--- config.mk ---
export PLATFORM = asap7
export DESIGN_NAME = atm_fsm_param_flat
export DESIGN_NICKNAME = d
export VERILOG_FILES = /design/src/rtl/atm_fsm_param_if.sv /design/src/rtl/atm_fsm_param.sv /design/src/flat_wrapper.sv
export SDC_FILE = /design/constraint.sdc
export NUM_CORES = 1
export LEC_CHECK = 0
export ABC_AREA = 0
export BUFFER_PORTS_ARGS = -buffer_cell BUFx2_ASAP7_75t_R
export CAP_MARGIN = 5
export CORE_MARGIN = 2
export CORE_UTILIZATION = 48
export CORNER = WC
export CTS_CLUSTER_DIAMETER = 20
export DETAILED_ROUTE_END_ITERATION = 6
export PLACE_DENSITY = 0.76
export SETUP_SLACK_MARGIN = 2.0
export SLEW_MARGIN = 20
export SYNTH_ARGS = -nofsm -noshare
export SYNTH_HDL_FRONTEND = slang
export SYNTH_SLANG_ARGS = --single-unit
--- constraint.sdc ---
# times in ps, capacitances in fF
create_clock -name clock -period 400 [get_ports clock]
set_input_delay 60 -clock clock [delete_from_list [all_inputs] [get_ports clock]]
set_output_delay 60 -clock clock [all_outputs]
set_load 3 [all_outputs]
--- src/rtl/atm_fsm_param_if.sv ---
// Front-end bundle between keypad/buttons and the ATM controller.
// master drives requests, slave (the controller) drives status.
interface atm_fsm_param_if #(
  parameter int PIN_W = 4,
  parameter int BAL_W = 3,
  parameter int FC_W  = 2
);
  logic             on;
  logic             push1;
  logic             push2;
  logic             cancel;
  logic             enter;
  logic [PIN_W-1:0] password;
  logic             powered;
  logic             logged_in;
  logic             wd_pulse;
  logic             denied;
  logic             show_balance;
  logic [BAL_W-1:0] balance;
  logic             empty;
  logic [FC_W-1:0]  fail_cnt;
  logic             locked;

  modport master (
    output on, push1, push2, cancel, enter, password,
    input  powered, logged_in, wd_pulse, denied,
    input  show_balance, balance, empty, fail_cnt, locked
  );

  modport slave (
    input  on, push1, push2, cancel, enter, password,
    output powered, logged_in, wd_pulse, denied,
    output show_balance, balance, empty, fail_cnt, locked
  );
endinterface

--- src/rtl/atm_fsm_param.sv ---
// Parametrised ATM controller: power, PIN auth, withdraw, query.
// Define ATM_LOCKOUT_EN to lock the machine after MAX_TRIES bad PINs.
module atm_fsm_param #(
  parameter int               PIN_W     = 4,
  parameter logic [PIN_W-1:0] PIN_VALUE = 4'b1001,
  parameter int               BAL_W     = 3,
  parameter int               BAL_INIT  = 7,
  parameter int               WD_AMOUNT = 1,
  parameter int               HOLD_CYC  = 2,
  parameter int               MAX_TRIES = 3,
  parameter int               FC_W      = $clog2(MAX_TRIES+1)
) (
  input logic                clock,
  input logic                reset,
  atm_fsm_param_if.slave     bus
);

  localparam int HW = (HOLD_CYC > 1) ? $clog2(HOLD_CYC) : 1;

  localparam logic [BAL_W:0]   WDA   = (BAL_W+1)'(WD_AMOUNT);
  localparam logic [BAL_W-1:0] BINIT = BAL_W'(BAL_INIT);
  localparam logic [FC_W-1:0]  MAXF  = FC_W'(MAX_TRIES);
  localparam logic [FC_W-1:0]  ONEF  = FC_W'(1);
  localparam logic [HW-1:0]    HLOAD = HW'(HOLD_CYC-1);
  localparam logic [HW-1:0]    ONEH  = HW'(1);

  typedef enum logic [2:0] {
    OFF, IDLE, AUTH, WITHDRAW, QUERY, LOCKED
  } state_t;

  state_t           state_q, state_d;
  logic [BAL_W-1:0] stock_q, stock_d;
  logic [FC_W-1:0]  fail_q, fail_d;
  logic [HW-1:0]    hold_q, hold_d;
  logic             wd_d, den_d;
  logic             powered_q, logged_q, wd_q;
  logic             den_q, show_q, locked_q;

  logic can_wd, both, p1, p2;

  // compare in BAL_W+1 bits so the stock can never wrap
  assign can_wd = {1'b0, stock_q} >= WDA;
  assign both   = !bus.cancel && bus.push1 && bus.push2;
  assign p1     = !bus.cancel && bus.push1 && !bus.push2;
  assign p2     = !bus.cancel && bus.push2 && !bus.push1;

  always_comb begin
    state_d = state_q;
    stock_d = stock_q;
    fail_d  = fail_q;
    hold_d  = hold_q;
    wd_d    = 1'b0;
    den_d   = 1'b0;
    if (!bus.on) begin
      state_d = OFF;
      fail_d  = '0;
    end else begin
      unique case (state_q)
        OFF: state_d = IDLE;
        IDLE: begin
          if (bus.enter) begin
            if (bus.password == PIN_VALUE) begin
              state_d = AUTH;
              fail_d  = '0;
            end else if (fail_q != MAXF) begin
              fail_d = fail_q + ONEF;
            end
          end
`ifdef ATM_LOCKOUT_EN
          if (fail_q == MAXF) begin
            state_d = LOCKED;
            fail_d  = fail_q;
          end
`endif
        end
        AUTH: begin
          unique case (1'b1)
            bus.cancel: state_d = IDLE;
            both: ;
            p1: begin
              if (can_wd) begin
                state_d = WITHDRAW;
                stock_d = stock_q - WDA[BAL_W-1:0];
                hold_d  = HLOAD;
                wd_d    = 1'b1;
              end else begin
                den_d = 1'b1;
              end
            end
            p2: begin
              state_d = QUERY;
              hold_d  = HLOAD;
            end
            default: ;
          endcase
        end
        WITHDRAW, QUERY: begin
          if (hold_q == '0) state_d = AUTH;
          else              hold_d  = hold_q - ONEH;
        end
        LOCKED: ;
        default: state_d = OFF;
      endcase
    end
  end

  always_ff @(posedge clock or posedge reset) begin
    if (reset) begin
      state_q   <= OFF;
      stock_q   <= BINIT;
      fail_q    <= '0;
      hold_q    <= '0;
      powered_q <= 1'b0;
      logged_q  <= 1'b0;
      wd_q      <= 1'b0;
      den_q     <= 1'b0;
      show_q    <= 1'b0;
      locked_q  <= 1'b0;
    end else begin
      state_q   <= state_d;
      stock_q   <= stock_d;
      fail_q    <= fail_d;
      hold_q    <= hold_d;
      powered_q <= state_d != OFF;
      logged_q  <= state_d == AUTH ||
                   state_d == WITHDRAW ||
                   state_d == QUERY;
      wd_q      <= wd_d;
      den_q     <= den_d;
      show_q    <= state_d == QUERY;
`ifdef ATM_LOCKOUT_EN
      locked_q  <= state_d == LOCKED;
`else
      locked_q  <= 1'b0;
`endif
    end
  end

  assign bus.powered      = powered_q;
  assign bus.logged_in    = logged_q;
  assign bus.wd_pulse     = wd_q;
  assign bus.denied       = den_q;
  assign bus.show_balance = show_q;
  assign bus.balance      = show_q ? stock_q : '0;
  assign bus.empty        = !can_wd;
  assign bus.fail_cnt     = fail_q;
  assign bus.locked       = locked_q;

endmodule

--- src/flat_wrapper.sv ---
// flat-port wrapper written by rule: the top's interface ports become plain ports
module atm_fsm_param_flat 
#(
  parameter int               PIN_W     = 4,
  parameter logic [PIN_W-1:0] PIN_VALUE = 4'b1001,
  parameter int               BAL_W     = 3,
  parameter int               BAL_INIT  = 7,
  parameter int               WD_AMOUNT = 1,
  parameter int               HOLD_CYC  = 2,
  parameter int               MAX_TRIES = 3,
  parameter int               FC_W      = $clog2(MAX_TRIES+1)
)
  (clock, reset, bus_on, bus_push1, bus_push2, bus_cancel, bus_enter, bus_password, bus_powered, bus_logged_in, bus_wd_pulse, bus_denied, bus_show_balance, bus_balance, bus_empty, bus_fail_cnt, bus_locked);
  atm_fsm_param_if #(.PIN_W(PIN_W), .BAL_W(BAL_W), .FC_W(FC_W)) bus_i ();
  input logic clock;
  input logic reset;
  input wire logic [$bits(bus_i.on)-1:0] bus_on;
  input wire logic [$bits(bus_i.push1)-1:0] bus_push1;
  input wire logic [$bits(bus_i.push2)-1:0] bus_push2;
  input wire logic [$bits(bus_i.cancel)-1:0] bus_cancel;
  input wire logic [$bits(bus_i.enter)-1:0] bus_enter;
  input wire logic [$bits(bus_i.password)-1:0] bus_password;
  output wire logic [$bits(bus_i.powered)-1:0] bus_powered;
  output wire logic [$bits(bus_i.logged_in)-1:0] bus_logged_in;
  output wire logic [$bits(bus_i.wd_pulse)-1:0] bus_wd_pulse;
  output wire logic [$bits(bus_i.denied)-1:0] bus_denied;
  output wire logic [$bits(bus_i.show_balance)-1:0] bus_show_balance;
  output wire logic [$bits(bus_i.balance)-1:0] bus_balance;
  output wire logic [$bits(bus_i.empty)-1:0] bus_empty;
  output wire logic [$bits(bus_i.fail_cnt)-1:0] bus_fail_cnt;
  output wire logic [$bits(bus_i.locked)-1:0] bus_locked;
  assign bus_i.on = bus_on;
  assign bus_i.push1 = bus_push1;
  assign bus_i.push2 = bus_push2;
  assign bus_i.cancel = bus_cancel;
  assign bus_i.enter = bus_enter;
  assign bus_i.password = bus_password;
  assign bus_powered = bus_i.powered;
  assign bus_logged_in = bus_i.logged_in;
  assign bus_wd_pulse = bus_i.wd_pulse;
  assign bus_denied = bus_i.denied;
  assign bus_show_balance = bus_i.show_balance;
  assign bus_balance = bus_i.balance;
  assign bus_empty = bus_i.empty;
  assign bus_fail_cnt = bus_i.fail_cnt;
  assign bus_locked = bus_i.locked;
  atm_fsm_param #(.PIN_W(PIN_W), .PIN_VALUE(PIN_VALUE), .BAL_W(BAL_W), .BAL_INIT(BAL_INIT), .WD_AMOUNT(WD_AMOUNT), .HOLD_CYC(HOLD_CYC), .MAX_TRIES(MAX_TRIES), .FC_W(FC_W)) u_core (.clock(clock), .reset(reset), .bus(bus_i));
endmodule
--- asap7_excerpts/config.mk ---
# Some lines of asap7/config.mk
# The design's config.mk overrides what is set with ?=.
export DONT_USE_CELLS          = *x1p*_ASAP7* *xp*_ASAP7*
export DONT_USE_CELLS          += SDF* ICG*
export MIN_ROUTING_LAYER       ?= M2
export MIN_CLK_ROUTING_LAYER   ?= M4
export MAX_ROUTING_LAYER       ?= M7
--- asap7_excerpts/tech.lef ---
# Some lines of asap7/lef/asap7_tech_1x_201209.lef
LAYER M2
  TYPE ROUTING ;
  DIRECTION HORIZONTAL ;
  WIDTH 0.018 ;
  PITCH 0.045 0.036 ;
END M2
LAYER M3
  TYPE ROUTING ;
  DIRECTION VERTICAL ;
  PITCH 0.036 ;
  WIDTH 0.018 ;
END M3
LAYER M4
  TYPE ROUTING ;
  DIRECTION HORIZONTAL ;
  PITCH 0.048 ;
  WIDTH 0.024 ;
END M4
LAYER M5
  TYPE ROUTING ;
  DIRECTION VERTICAL ;
  PITCH 0.048 ;
  WIDTH 0.024 ;
END M5
LAYER M6
  TYPE ROUTING ;
  DIRECTION HORIZONTAL ;
  PITCH 0.064 ;
  WIDTH 0.032 ;
END M6
LAYER M7
  TYPE ROUTING ;
  DIRECTION VERTICAL ;
  PITCH 0.064 ;
  WIDTH 0.032 ;
  TYPE ROUTING ;
  DIRECTION VERTICAL ;
END M7
# Some lines of asap7/lef/asap7sc7p5t_28_R_1x_220121a.lef
SITE asap7sc7p5t
  CLASS CORE ;
  SIZE 0.054 BY 0.270 ;
END asap7sc7p5t
--- asap7_excerpts/setRC.tcl ---
# Some lines of asap7/setRC.tcl
# Resistance in kohm and capacitance in fF, per um of wire. Final timing uses extracted values instead.
set_layer_rc -layer M2 -resistance 4.62311E-02 -capacitance 1.84542E-01
set_layer_rc -layer M3 -resistance 3.63251E-02 -capacitance 1.53955E-01
set_layer_rc -layer M4 -resistance 2.03083E-02 -capacitance 1.89434E-01
set_layer_rc -layer M5 -resistance 1.93005E-02 -capacitance 1.71593E-01
set_layer_rc -layer M6 -resistance 1.18619E-02 -capacitance 1.76146E-01
set_layer_rc -layer M7 -resistance 1.25311E-02 -capacitance 1.47030E-01
set_wire_rc -signal -resistance 3.23151E-02 -capacitance 1.73323E-01
set_wire_rc -clock -resistance 5.13971E-02 -capacitance 1.44549E-01
--- asap7_excerpts/cells.lib ---
/* Excerpt of the cell library that the flow read, with its values unchanged. It holds, for a
   selection of cell families, the type with the most total area after synthesis of the first run.
   Some cells of the worst setup path after layout of the first run are included. Some of that
   path's arcs have their delay table, with only the index points near the path's slews and loads.
   All files have the units and conditions of the first. Everything else is left out. */
/* asap7/lib/NLDM/asap7sc7p5t_INVBUF_RVT_SS_nldm_220122.lib.gz */
library (asap7sc7p5t_INVBUF_RVT_SS_nldm_211120) {
  delay_model : table_lookup;
  capacitive_load_unit (1,ff);
  leakage_power_unit : "1pW";
  time_unit : "1ps";
  voltage_unit : "1V";
  nom_temperature : 100;
  nom_voltage : 0.63;
  operating_conditions (PVT_0P63V_100C) {
    process : 1;
    temperature : 100;
    voltage : 0.63;
  }
  cell (INVx1_ASAP7_75t_R) {
    area : 0.04374;
    leakage_power () {
      value : 707.158;
    }
    pin (Y) {
      direction : output;
      function : "!A";
    }
    pin (A) {
      direction : input;
      capacitance : 0.578766;
      rise_capacitance : 0.578766;
      fall_capacitance : 0.578112;
    }
  }
}
/* asap7/lib/NLDM/asap7sc7p5t_SEQ_RVT_SS_nldm_220123.lib */
library (asap7sc7p5t_SEQ_RVT_SS_nldm_220123) {
  lu_table_template (delay_template_7x7) {
    variable_1 : input_net_transition;
    variable_2 : total_output_net_capacitance;
  }
  cell (DFFASRHQNx1_ASAP7_75t_R) {
    area : 0.37908;
    leakage_power () {
      value : 4004.39;
    }
    pin (QN) {
      direction : output;
      function : "IQN";
      timing () {
        related_pin : "CLK";
        timing_sense : non_unate;
        timing_type : rising_edge;
        cell_rise (delay_template_7x7) {
          index_1 ("10, 20, 40");
          index_2 ("1.44, 2.88, 5.76");
          values ( \
            "85.3986, 98.8772, 121.191", \
            "89.1247, 102.605, 124.919", \
            "96.0466, 109.524, 131.846" \
          );
        }
      }
    }
    pin (CLK) {
      direction : input;
      capacitance : 0.433982;
      rise_capacitance : 0.433982;
      fall_capacitance : 0.433396;
    }
    pin (D) {
      direction : input;
      capacitance : 0.527811;
      rise_capacitance : 0.527811;
      fall_capacitance : 0.521693;
    }
    pin (RESETN) {
      direction : input;
      capacitance : 0.704025;
      rise_capacitance : 0.704025;
      fall_capacitance : 0.701066;
    }
    pin (SETN) {
      direction : input;
      capacitance : 1.02641;
      rise_capacitance : 1.02641;
      fall_capacitance : 1.0259;
    }
    ff (IQN,IQNN) {
      clear : "!SETN";
      clocked_on : "CLK";
      next_state : "!D";
      preset : "!RESETN";
    }
  }
}
/* asap7/lib/NLDM/asap7sc7p5t_SIMPLE_RVT_SS_nldm_211120.lib.gz */
library (asap7sc7p5t_SIMPLE_RVT_SS_nldm_211120) {
  lu_table_template (delay_template_7x7_x1) {
    variable_1 : input_net_transition;
    variable_2 : total_output_net_capacitance;
  }
  cell (AND2x2_ASAP7_75t_R) {
    area : 0.08748;
    leakage_power () {
      value : 2258.46;
    }
    pin (Y) {
      direction : output;
      function : "(A * B)";
      timing () {
        related_pin : "B";
        timing_sense : positive_unate;
        timing_type : combinational;
        cell_rise (delay_template_7x7_x1) {
          index_1 ("10, 20, 40");
          index_2 ("1.44, 2.88, 5.76");
          values ( \
            "29.6422, 35.3243, 45.3045", \
            "32.8624, 38.5289, 48.544", \
            "39.1545, 44.7979, 54.791" \
          );
        }
      }
    }
    pin (A) {
      direction : input;
      capacitance : 0.447496;
      rise_capacitance : 0.447496;
      fall_capacitance : 0.437154;
    }
    pin (B) {
      direction : input;
      capacitance : 0.490388;
      rise_capacitance : 0.489888;
      fall_capacitance : 0.490388;
    }
  }
  cell (NOR2x1_ASAP7_75t_R) {
    area : 0.08748;
    pin (Y) {
      direction : output;
      function : "(!A * !B)";
      timing () {
        related_pin : "B";
        timing_sense : negative_unate;
        timing_type : combinational;
        cell_rise (delay_template_7x7_x1) {
          index_1 ("40, 80");
          index_2 ("0.72, 1.44, 2.88");
          values ( \
            "20.4932, 26.8619, 36.9603", \
            "25.4163, 33.7926, 47.462" \
          );
        }
      }
    }
    pin (A) {
      direction : input;
      capacitance : 0.940205;
      rise_capacitance : 0.913092;
      fall_capacitance : 0.940205;
    }
    pin (B) {
      direction : input;
      capacitance : 0.955654;
      rise_capacitance : 0.955654;
      fall_capacitance : 0.953931;
    }
  }
  cell (OR3x1_ASAP7_75t_R) {
    area : 0.08748;
    leakage_power () {
      value : 1201.74;
    }
    pin (Y) {
      direction : output;
      function : "(A) + (B) + (C)";
      timing () {
        related_pin : "C";
        timing_sense : positive_unate;
        timing_type : combinational;
        cell_fall (delay_template_7x7_x1) {
          index_1 ("20, 40");
          index_2 ("2.88, 5.76, 11.52");
          values ( \
            "60.8392, 76.32, 104.954", \
            "64.4735, 79.9924, 108.598" \
          );
        }
      }
    }
    pin (A) {
      direction : input;
      capacitance : 0.549179;
      rise_capacitance : 0.549179;
      fall_capacitance : 0.548439;
    }
    pin (B) {
      direction : input;
      capacitance : 0.510903;
      rise_capacitance : 0.504309;
      fall_capacitance : 0.510903;
    }
    pin (C) {
      direction : input;
      capacitance : 0.511424;
      rise_capacitance : 0.50249;
      fall_capacitance : 0.511424;
    }
  }
}
# == The excerpt's cells in the synthesized netlist of the first run ==
# synth_cell_usage
cell_type,count,total_area_um2
DFFASRHQNx1,14,5.307
INVx1,17,0.744
OR3x1,6,0.525
AND2x2,5,0.437
NOR2x1,5,0.437
types not in the excerpt (27),45,5.220
all cells,92,12.670

# == Cell delays on the worst setup path of the routed design of the first run ==
# Extracted parasitics: loads include the wires, and delays are computed at the effective capacitance, not at the whole load.
# layout_launch
path_type,register -> register
launch_clock_arrival_ps,60.5
# layout_arcs
cell_type,pins,edge_in_out,input_wire_delay_ps,input_slew_ps,load_cap_fF,arc_delay_ps,t_out_ps
DFFASRHQNx1,CLK -> QN,rise -> rise,0.0,35.7,4.25,118.5,179.1
INVx1,A -> Y,rise -> fall,0.1,83.1,1.87,36.2,215.4
OR3x1,C -> Y,fall -> fall,0.1,39.6,5.33,77.4,292.8
NOR2x1,B -> Y,fall -> rise,0.5,67.7,1.37,30.9,324.2
AND4x2,D -> Y,rise -> rise,0.1,40.0,1.75,60.2,384.5
AND2x2,B -> Y,rise -> rise,0.2,28.4,0.64,32.4,417.1
# layout_capture
t_arrival_ps,417.1
t_required_ps,432.8
path_slack_ps,15.7

==> key figures, run 1 <==
CTS
  – Post-CTS Resized: 0
  – Skew-Pair Late Insertion Delay: 61 ps
  – Clk slew on worst S/H paths: roughly 36 ps
  – H-tree levels: 1
  – CTS root buf: BUFx2
  – CTS Sinks: 14
  – Cts bufs inserted: 3
  – Maximum clock insertion buffer count: 2
  – Post CTS Setup Buffer Count: 0
  – Hold buffer count at cts: 0
  – CTS tree: built

Die
  – Die Height: 9.14 um
  – Initial Util: 0.514
  – Chip Width: 9.14 um
  – I/O pin total: 23
  – Die area: 83.5 um^2
  – Core footprint: 24.7 um^2
  – Row Count: 18

STA
  – Final hold violations: 0
  – Slew headroom: 0.394
  – RSZ-0062 raised after global routing: false
  – FMAX: 2600 MHz
  – Final slew viol count: 0
  – Clk_skew: between 4 and 5 ps
  – Crit share post-route: 0.961
  – Final-report setup violation count: 0
  – Least-Margin Pin Slew: between 150 and 200 ps
  – Final TNS setup: 0 ps
  – Final setup margin: 15.7 ps
  – Final Critical Period: roughly 380 ps

Min path
  – Hold path startpoint: bus_on
  – WHS Endpoint: u_core.bus.powered$_DFF_PP0_
  – Hold Path Class: in2reg
  – Hold path depth: 2

Place
  – Dpl hpwl: approximately 200 um
  – Gpl congestion: 0.491
  – Port bufs: 21
  – Worst slack, placed: 22.5 ps
  – Dpl cells: 163

Finish
  – Ant. Diodes: 0
  – Number of fill cells: 144
  – # nets final: approximately 140
  – Area grow syn2layout: 25.9%
  – Final std cells w/o fill: 166
  – Share of layout cells above drive strength 1: 0.369
  – Commonest cells after routing, fill and taps aside: BUFx2 (30), INVx1 (17), DFFASRHQNx1 (14), TIEHIx1 (14), OR3x1 (6)
  – Commonest non-fill, non-tap cell in the layout: BUFx2

Route
  – 1st-iter DRT viols: 51
  – Drt wl/cell: 1.43 um
  – DRT Pass-1 Iters: 3
  – Via density: around 5.5
  – Routed Antenna Nets: 0
  – Drt total wl: 238 um
  – Vias: 910
  – # DRC: 0

Power
  – P_int: 0.0333 mW
  – Clock power frac: 0.306
  – Cell Pwr Density: 3150 mW/mm^2
  – Lkg Pwr: 170 nW
  – Net Sw Frac: 0.335
  – Seq pwr share: 0.464
  – Comb power frac: 0.230
  – Worst vdd ir: 1.69 mV
  – Switch Pwr: 0.0168 mW

Outcome
  – Status: finished clean

Setup path
  – Startpoint types: flip-flop
  – Critical path type: reg2reg
  – Worst Path Arrival: about 420 ps
  – R2r startpoint: u_core.state_q[0]$_DFF_PP0_
  – FF-to-FF setup slack: 16 ps
  – Worst r2r dst: u_core.bus.denied$_DFF_PP0_
  – Slowest stage delay, CP: 119 ps
  – Worst reg2reg path depth: 5
  – Critical path capture point type: flip-flop
  – Buffer and inverter count on the worst path: 1
  – Crit path max-delay family: simple AND/OR/NAND/NOR gates
  – CP max FO: 6
  – Worst path slowest cell: DFFASRHQNx1
  – Crit path required time: 433 ps
  – Crit-path cells: INVx1 > OR3x1 > NOR2x1 > AND4x2 > AND2x2

Global route
  – Largest net degree at the start of global routing: 15
  – Gr usage total: 0.0355
  – Total congestion overflow: 0
  – Global-route wire length before repair: 383 um
  – Vias in the first global route: between 800 and 900

Synth
  – Mapped cell area: around 13 um^2
  – Simple-gate share of the synthesized area: 0.296
  – XOR/XNOR Fraction of Synth Area: 0.0265
  – Synth async-reset ratio: 1.00
  – Seq cells post-synth: 14
  – Yosys cell types: 32
  – Avg Inst Size Synth: 0.138 um^2
  – Sequential area share after synthesis: 0.419
  – Mapped Cells: between 90 and 100
  – Area share of fa/ha/maj cells after synthesis: 0
  – Post-synthesis compound-gate area fraction: 0.147
  – Ys flop type: DFFASRHQNx1
  – Synth warnings: 1
  – Largest family of logic cells by synthesized area: simple AND/OR/NAND/NOR gates

Flow run
  – Number of max-cap violations: 0
-- registers in the layout (all words and copies together), names as in the netlist --
signal / count
u_core.bus.denied: 1
u_core.bus.fail_cnt: 2
u_core.bus.logged_in: 1
u_core.bus.powered: 1
u_core.bus.show_balance: 1
u_core.bus.wd_pulse: 1
u_core.hold_q: 1
u_core.state_q: 3
u_core.stock_q: 3
-- how the worst max path moves through the flow --
stage | startpoint | to | slack, ps | cells past startpoint
after detailed placement | u_core.state_q[0]$_DFF_PP0_ | u_core.bus.logged_in$_DFF_PP0_ | 23 | 5
after floorplan | u_core.stock_q[0]$_DFFE_PP1P_ | u_core.stock_q[1]$_DFFE_PP1P_ | 6 | 6
after CTS | u_core.state_q[0]$_DFF_PP0_ | u_core.bus.denied$_DFF_PP0_ | 18 | 5
after global routing | u_core.state_q[1]$_DFF_PP0_ | u_core.bus.logged_in$_DFF_PP0_ | 6 | 4
after global placement | u_core.state_q[1]$_DFF_PP0_ | u_core.bus.logged_in$_DFF_PP0_ | 30 | 5
final | u_core.state_q[0]$_DFF_PP0_ | u_core.bus.denied$_DFF_PP0_ | 16 | 5
-- power by group through the flow --
stage	clock network, mW	registers (mW)	logic (mW)
floorplan	0	0.0237	0.00877
global placement	0	0.0239	0.0114
detailed placement	0	0.0240	0.0116
CTS	0.0158	0.0233	0.0116
global route	0.0170	0.0233	0.0122
finish	0.0154	0.0233	0.0116
-- through the flow --
| stage | area, um^2 | hold WS [ps] | total power [mW] | util |
|---|---|---|---|---|
| 2_1_floorplan | 13.2 | 62.7 | 0.0325 | - |
| 3_3_place_gp | 15.7 | 107 | 0.0353 | 0.638 |
| 3_5_place_dp | 15.7 | 108 | 0.0355 | 0.638 |
| 4_1_cts | 16.0 | 34.2 | 0.0507 | 0.647 |
| 5_1_grt | 16.0 | 34.2 | 0.0525 | 0.647 |
| 6_report | 16.0 | 34.6 | 0.0503 | 0.647 |
-- metal layers --
metal,wire length (um),track usage,vias up,part of all wire
M3,117,0.0682,56,0.49
M7,0,0,-,0
M4,16,0.00850,18,0.067
M1,-,-,361,-
M2,85,0.0698,475,0.36
M6,0,0,0,0
M5,17,0.0272,0,0.071
-- cell usage after synthesis (2+ instances only) --
master | number | area share
INVx1 | 17 | 0.059
NAND2x1 | 4 | 0.028
AND3x1 | 4 | 0.028
AO21x1 | 5 | 0.035
AOI21x1 | 2 | 0.018
AND4x1 | 2 | 0.016
BUFx6f | 2 | 0.023
AND4x2 | 2 | 0.018
NOR2x1 | 5 | 0.035
AND2x2 | 5 | 0.035
DFFASRHQNx1 | 14 | 0.42
OR4x1 | 2 | 0.016
OA21x2 | 2 | 0.016
OR3x1 | 6 | 0.041
BUFx2 | 2 | 0.012
AOI211x1 | 2 | 0.028
-- final cells by class --
cell class / instances / area [um^2] / share of cell area
clock buffer: 3 / 0.219 / 0.0137
inverter: 18 / 0.802 / 0.0503
multi-input combinational: 53 / 5.95 / 0.373
sequential: 14 / 5.31 / 0.333
tap: 36 / 1.05 / 0.0658
tie: 15 / 0.656 / 0.0411
timing repair buffer: 27 / 1.97 / 0.123
-- cells by family (layout without fill, tap and decap cells) --
kind of cell	count (synthesis)	after routing
xor+xnor	2	2
compound gates	15	15
simple gates	36	36
other cells	2	15
buf+inv	23	48
flops	14	14
No activity file was read; power rests on OpenSTA's default activity.
==> run 2: changes to the inputs <==
Settings changed: CORE_MARGIN 2 to 0.75, CORE_UTILIZATION 48 to 53, PLACE_DENSITY 0.76 to 0.9.
Clock period 400 ps to 380 ps, I/O delays scaled along.
==> key figures, run 2 (same netlist as run 1, synthesis figures left out) <==
Outcome
  – Status: finished clean

STA
  – Crit share post-route: 0.975
  – Final setup margin: 9.66 ps
  – Final slew viol count: 0
  – Least-Margin Pin Slew: between 150 and 200 ps
  – Clk_skew: 5.55 ps
  – Final-report setup violation count: 0
  – Final Critical Period: approximately 370 ps
  – Hold WS: 30.4 ps
  – Final hold violations: 0
  – Slew headroom: 0.385
  – FMAX: 2700 MHz
  – Final TNS setup: 0 ps

Power
  – Final Power: 0.0537 mW
  – Switch Pwr: ~0.018 mW
  – Lkg Pwr: 180 nW
  – Net Sw Frac: 0.339
  – Worst vdd ir: about 1.3 mV
  – Cell Pwr Density: 3280 mW/mm^2
  – Clock power frac: 0.307
  – Comb power frac: 0.239
  – P_int: 0.0353 mW
  – Seq pwr share: 0.454

Route
  – Drt wl/cell: 1.39 um
  – M4 WL post-DR: roughly 23 um
  – Via density: between 5 and 6
  – Vias: between 900 and 1000
  – Routed Antenna Nets: 0
  – 1st-iter DRT viols: 6
  – Drt total wl: 236 um
  – DRT Pass-1 Iters: 2
  – # DRC: 0
  – WL M2: about 80 um
  – DR WL M3: approximately 120 um

CTS
  – CTS Sinks: 14
  – Hold buffer count at cts: 0
  – H-tree levels: 1
  – Cts bufs inserted: 3
  – Skew-Pair Late Insertion Delay: 62 ps
  – CTS tree: built
  – CTS root buf: BUFx2
  – Clk slew on worst S/H paths: between 30 and 40 ps
  – Maximum clock insertion buffer count: 2

Min path
  – Hold Path Class: in2reg
  – Hold path startpoint: bus_on

Global route
  – Total congestion overflow: 0
  – Vias in the first global route: 900
  – Gr usage total: 0.0716
  – Global-route wire length before repair: 374 um
  – Largest net degree at the start of global routing: 15

Finish
  – Share of layout cells above drive strength 1: 0.404
  – # nets final: 149
  – Finished Core Util: 0.734
  – Number of fill cells: 122
  – Commonest non-fill, non-tap cell in the layout: BUFx2
  – Area of the multi-input gates: 5.96 um^2
  – Ant. Diodes: 0
  – Area grow syn2layout: 29.2%
  – Register area: between 5 and 6 um^2
  – Commonest cells after routing, fill and taps aside: BUFx2 (34), INVx1 (17), DFFASRHQNx1 (14), TIEHIx1 (14)

Setup path
  – Worst Path Arrival: 403 ps
  – Crit path required time: 412 ps
  – R2r startpoint: u_core.state_q[0]$_DFF_PP0_
  – Critical path capture point type: flip-flop
  – Crit path launch: u_core.state_q[0]$_DFF_PP0_
  – FF-to-FF setup slack: 10 ps
  – Startpoint types: flip-flop
  – Critical path type: reg2reg
  – CP max FO: 5

Die
  – Die area: between 40 and 50 um^2
  – Chip Width: 6.39 um
  – Core footprint: 22.3 um^2
  – Initial Util: 0.568
  – I/O pin total: 23
  – Row Count: 17
  – Die Height: 6.39 um

Place
  – Gpl congestion: 0.491
  – Port bufs: 21
  – Worst slack, placed: 12.2 ps
  – Dpl hpwl: 176 um

Flow run
  – Number of max-cap violations: 0
==> run 2: path summary, 6_finish.rpt <==
kind                                                 endpoint  cells after the start
min                              u_core.bus.powered$_DFF_PP0_                      2
max                               u_core.bus.denied$_DFF_PP0_                      5
min in group asynchronous         u_core.state_q[1]$_DFF_PP0_                      2
max reg2reg                       u_core.bus.denied$_DFF_PP0_                      5
min reg2reg                u_core.bus.fail_cnt[1]$_DFFE_PP0P_                      3
max in group asynchronous       u_core.stock_q[0]$_DFFE_PP1P_                      2
==> run 2: timing repair <==
action,CTS,global route
endpoints found under the setup margin,0,2
endpoints found under the hold margin,0,0
resized for setup,0,2
setup buffers,0,5
==> run 2: per-stage QoR <==
step / area (um^2) / cells
after floorplan: 13.2 / 105
after global placement: 15.7 / 162
after detailed placement: 15.7 / 162
after CTS: 16.0 / 165
after global routing: 16.4 / 170
final: 16.4 / 170
==> run 2: power by group through the flow <==
stage,Combinational (mW),Clock [mW],Sequential [mW]
floorplan,0.00926,0,0.0249
global placement,0.0121,0,0.0251
detailed placement,0.0123,0,0.0251
CTS,0.0123,0.0164,0.0244
global route,0.0136,0.0176,0.0244
finish,0.0128,0.0165,0.0244
==> run 2: area by class of cell <==
type / instances / share of cell area
clock buffers: 3 / 0.0134
well taps: 34 / 0.0606
multi-input cells: 53 / 0.364
repair buffers: 33 / 0.149
inverters: 18 / 0.0490
tie cells: 15 / 0.0401
flip-flops and latches: 14 / 0.324
==> run 2: critical path, stage by stage, from the launching register on <==
cell and delay, ps:
DFFASRHQNx1 111, INVx1 32, OR3x2 74, NOR2x1 29, AND4x2 61, AND2x2 33
==> run 2: per-layer routing <==
layer / share of wire / up-vias / track usage
M3: 0.50 / 69 / 0.143
M5: 0.055 / 0 / 0.0426
M7: 0 / - / 0
M4: 0.097 / 21 / 0.0113
M1: - / 372 / -
M2: 0.34 / 523 / 0.155
M6: 0 / 0 / 0
==> run 3: changes to the inputs <==
==> constraint.sdc (replaced) <==
# times in ps, capacitances in fF
create_clock -name clock -period 380 [get_ports clock]
set_input_delay 19 -clock clock [delete_from_list [all_inputs] [get_ports clock]]
set_output_delay 19 -clock clock [all_outputs]
set_load 3 [all_outputs]
==> key figures, run 3 (same netlist as run 1, synthesis figures left out) <==
Route
  – WL M2: 81 um
  – Drt total wl: 237 um
  – M4 WL post-DR: 22 um
  – Vias: 984
  – DR WL M3: 120 um
  – DRT Pass-1 Iters: 2
  – 1st-iter DRT viols: 7
  – Routed Antenna Nets: 0
  – # DRC: 0
  – Via density: roughly 5.7
  – Drt wl/cell: approximately 1.4 um

STA
  – Final setup margin: 10.4 ps
  – Final-report setup violation count: 0
  – Slew headroom: 0.385
  – Crit share post-route: 0.973
  – Final hold violations: 0
  – Final slew viol count: 0
  – FMAX: 2710 MHz
  – Clk_skew: 5.11 ps
  – Final Critical Period: 370 ps
  – Least-Margin Pin Slew: 197 ps
  – Final TNS setup: 0 ps

Power
  – Switch Pwr: 0.0179 mW
  – Cell Pwr Density: 3250 mW/mm^2
  – Worst vdd ir: 1.26 mV
  – Final Power: about 0.054 mW
  – Net Sw Frac: 0.334
  – Clock power frac: 0.301
  – P_int: 0.0355 mW
  – Comb power frac: 0.244
  – Lkg Pwr: ~180 nW
  – Seq pwr share: 0.455

Global route
  – Total congestion overflow: 0
  – Global-route wire length before repair: 376 um
  – Largest net degree at the start of global routing: 15
  – Gr usage total: 0.0720
  – Vias in the first global route: 908

Setup path
  – CP max FO: 5
  – Worst reg2reg path depth: 5
  – Crit path required time: 412 ps
  – R2r startpoint: u_core.state_q[0]$_DFF_PP0_
  – Slowest stage delay, CP: 110 ps
  – Critical path capture point type: flip-flop
  – Crit-path cells: INVx1 > OR3x2 > NOR2x1 > AND4x2 > AND2x2
  – Worst r2r dst: u_core.bus.denied$_DFF_PP0_
  – Critical path type: reg2reg
  – Startpoint types: flip-flop
  – Worst path slowest cell: DFFASRHQNx1
  – FF-to-FF setup slack: 10 ps
  – Worst Path Arrival: 401 ps

Place
  – Worst slack, placed: ~12 ps
  – Dpl hpwl: 176 um
  – Port bufs: 21
  – Gpl congestion: 0.491

CTS
  – Maximum clock insertion buffer count: 2
  – Cts bufs inserted: 3
  – H-tree levels: 1
  – Skew-Pair Late Insertion Delay: 61 ps
  – CTS Sinks: 14
  – Clk slew on worst S/H paths: 37 ps
  – CTS tree: built
  – CTS root buf: BUFx2

Flow run
  – Number of max-cap violations: 0

Min path
  – Hold path startpoint: bus_cancel
  – Hold Path Class: in2reg
  – Hold path depth: 3
  – WHS Endpoint: u_core.state_q[1]$_DFF_PP0_

Die
  – Row Count: 17
  – Core footprint: 22.3 um^2
  – Chip Width: 6.39 um
  – I/O pin total: 23
  – Die Height: 6.39 um
  – Die area: 40.8 um^2
  – Initial Util: 0.568

Finish
  – Number of fill cells: 120
  – # nets final: 151
  – Commonest non-fill, non-tap cell in the layout: BUFx2
  – Finished Core Util: 0.741
  – Share of layout cells above drive strength 1: 0.413
  – Commonest cells after routing, fill and taps aside: BUFx2 (36), INVx1 (17), DFFASRHQNx1 (14), TIEHIx1 (14)
  – Area grow syn2layout: 30.4%
  – Ant. Diodes: 0

Outcome
  – Status: finished clean
-- run 3: metrics by stage --
stage	hold slack, ps	instance area (um^2)	instances
5_1_grt	9.79	16.5	172
3_3_place_gp	66.0	15.7	162
6_report	10.2	16.5	172
2_1_floorplan	21.7	13.2	105
3_5_place_dp	65.0	15.7	162
4_1_cts	9.32	16.1	167
-- run 3: routing by layer --
metal | global-route usage | vias to the layer above | share of wire
M3 | 0.144 | 70 | 0.51
M2 | 0.156 | 517 | 0.34
M1 | - | 376 | -
M5 | 0.0426 | 0 | 0.055
M7 | 0 | - | 0
M6 | 0 | 0 | 0
M4 | 0.0113 | 21 | 0.093
-- run 3: power by group through the flow --
stage	sequential, mW	combinational [mW]	clock [mW]
4_1_cts	0.0244	0.0126	0.0164
5_1_grt	0.0244	0.0139	0.0176
6_report	0.0244	0.0131	0.0161
3_5_place_dp	0.0251	0.0123	0
3_3_place_gp	0.0251	0.0121	0
2_1_floorplan	0.0249	0.00926	0
-- run 3: critical path, delay by kind of cell, from the launching register on --
kind	cells	cell delay, ps
AND/OR/NAND/NOR	4	197
flip-flops	1	110
buffers and inverters	1	32
-- run 3: final cells by class --
cell class                 instances  area (um^2)  area share
clock buffer                       3        0.219      0.0132
inverter                          18        0.802      0.0485
multi-input combinational         53         5.96       0.361
sequential                        14         5.31       0.321
tap                               34        0.991      0.0600
tie                               15        0.656      0.0397
timing repair buffer              35         2.58       0.156
-- run 3: worst max-delay path by stage --
stage               cells past startpoint  slack [ps]                     startpoint                             end
global placement                        4          20    u_core.state_q[1]$_DFF_PP0_  u_core.bus.logged_in$_DFF_PP0_
detailed placement                      5          12    u_core.state_q[1]$_DFF_PP0_  u_core.bus.logged_in$_DFF_PP0_
finish                                  5          10    u_core.state_q[0]$_DFF_PP0_     u_core.bus.denied$_DFF_PP0_
CTS                                     5           3    u_core.state_q[1]$_DFF_PP0_  u_core.bus.logged_in$_DFF_PP0_
global route                            5          -2    u_core.state_q[0]$_DFF_PP0_     u_core.bus.denied$_DFF_PP0_
floorplan                               6         -13  u_core.stock_q[0]$_DFFE_PP1P_   u_core.stock_q[1]$_DFFE_PP1P_
-- run 3: repair_timing --
action,in CTS,in global routing
setup endpoints to repair,0,2
hold buffers,2,0
hold endpoints to repair,11,0
setup buffers,0,5
gates resized for setup,0,2
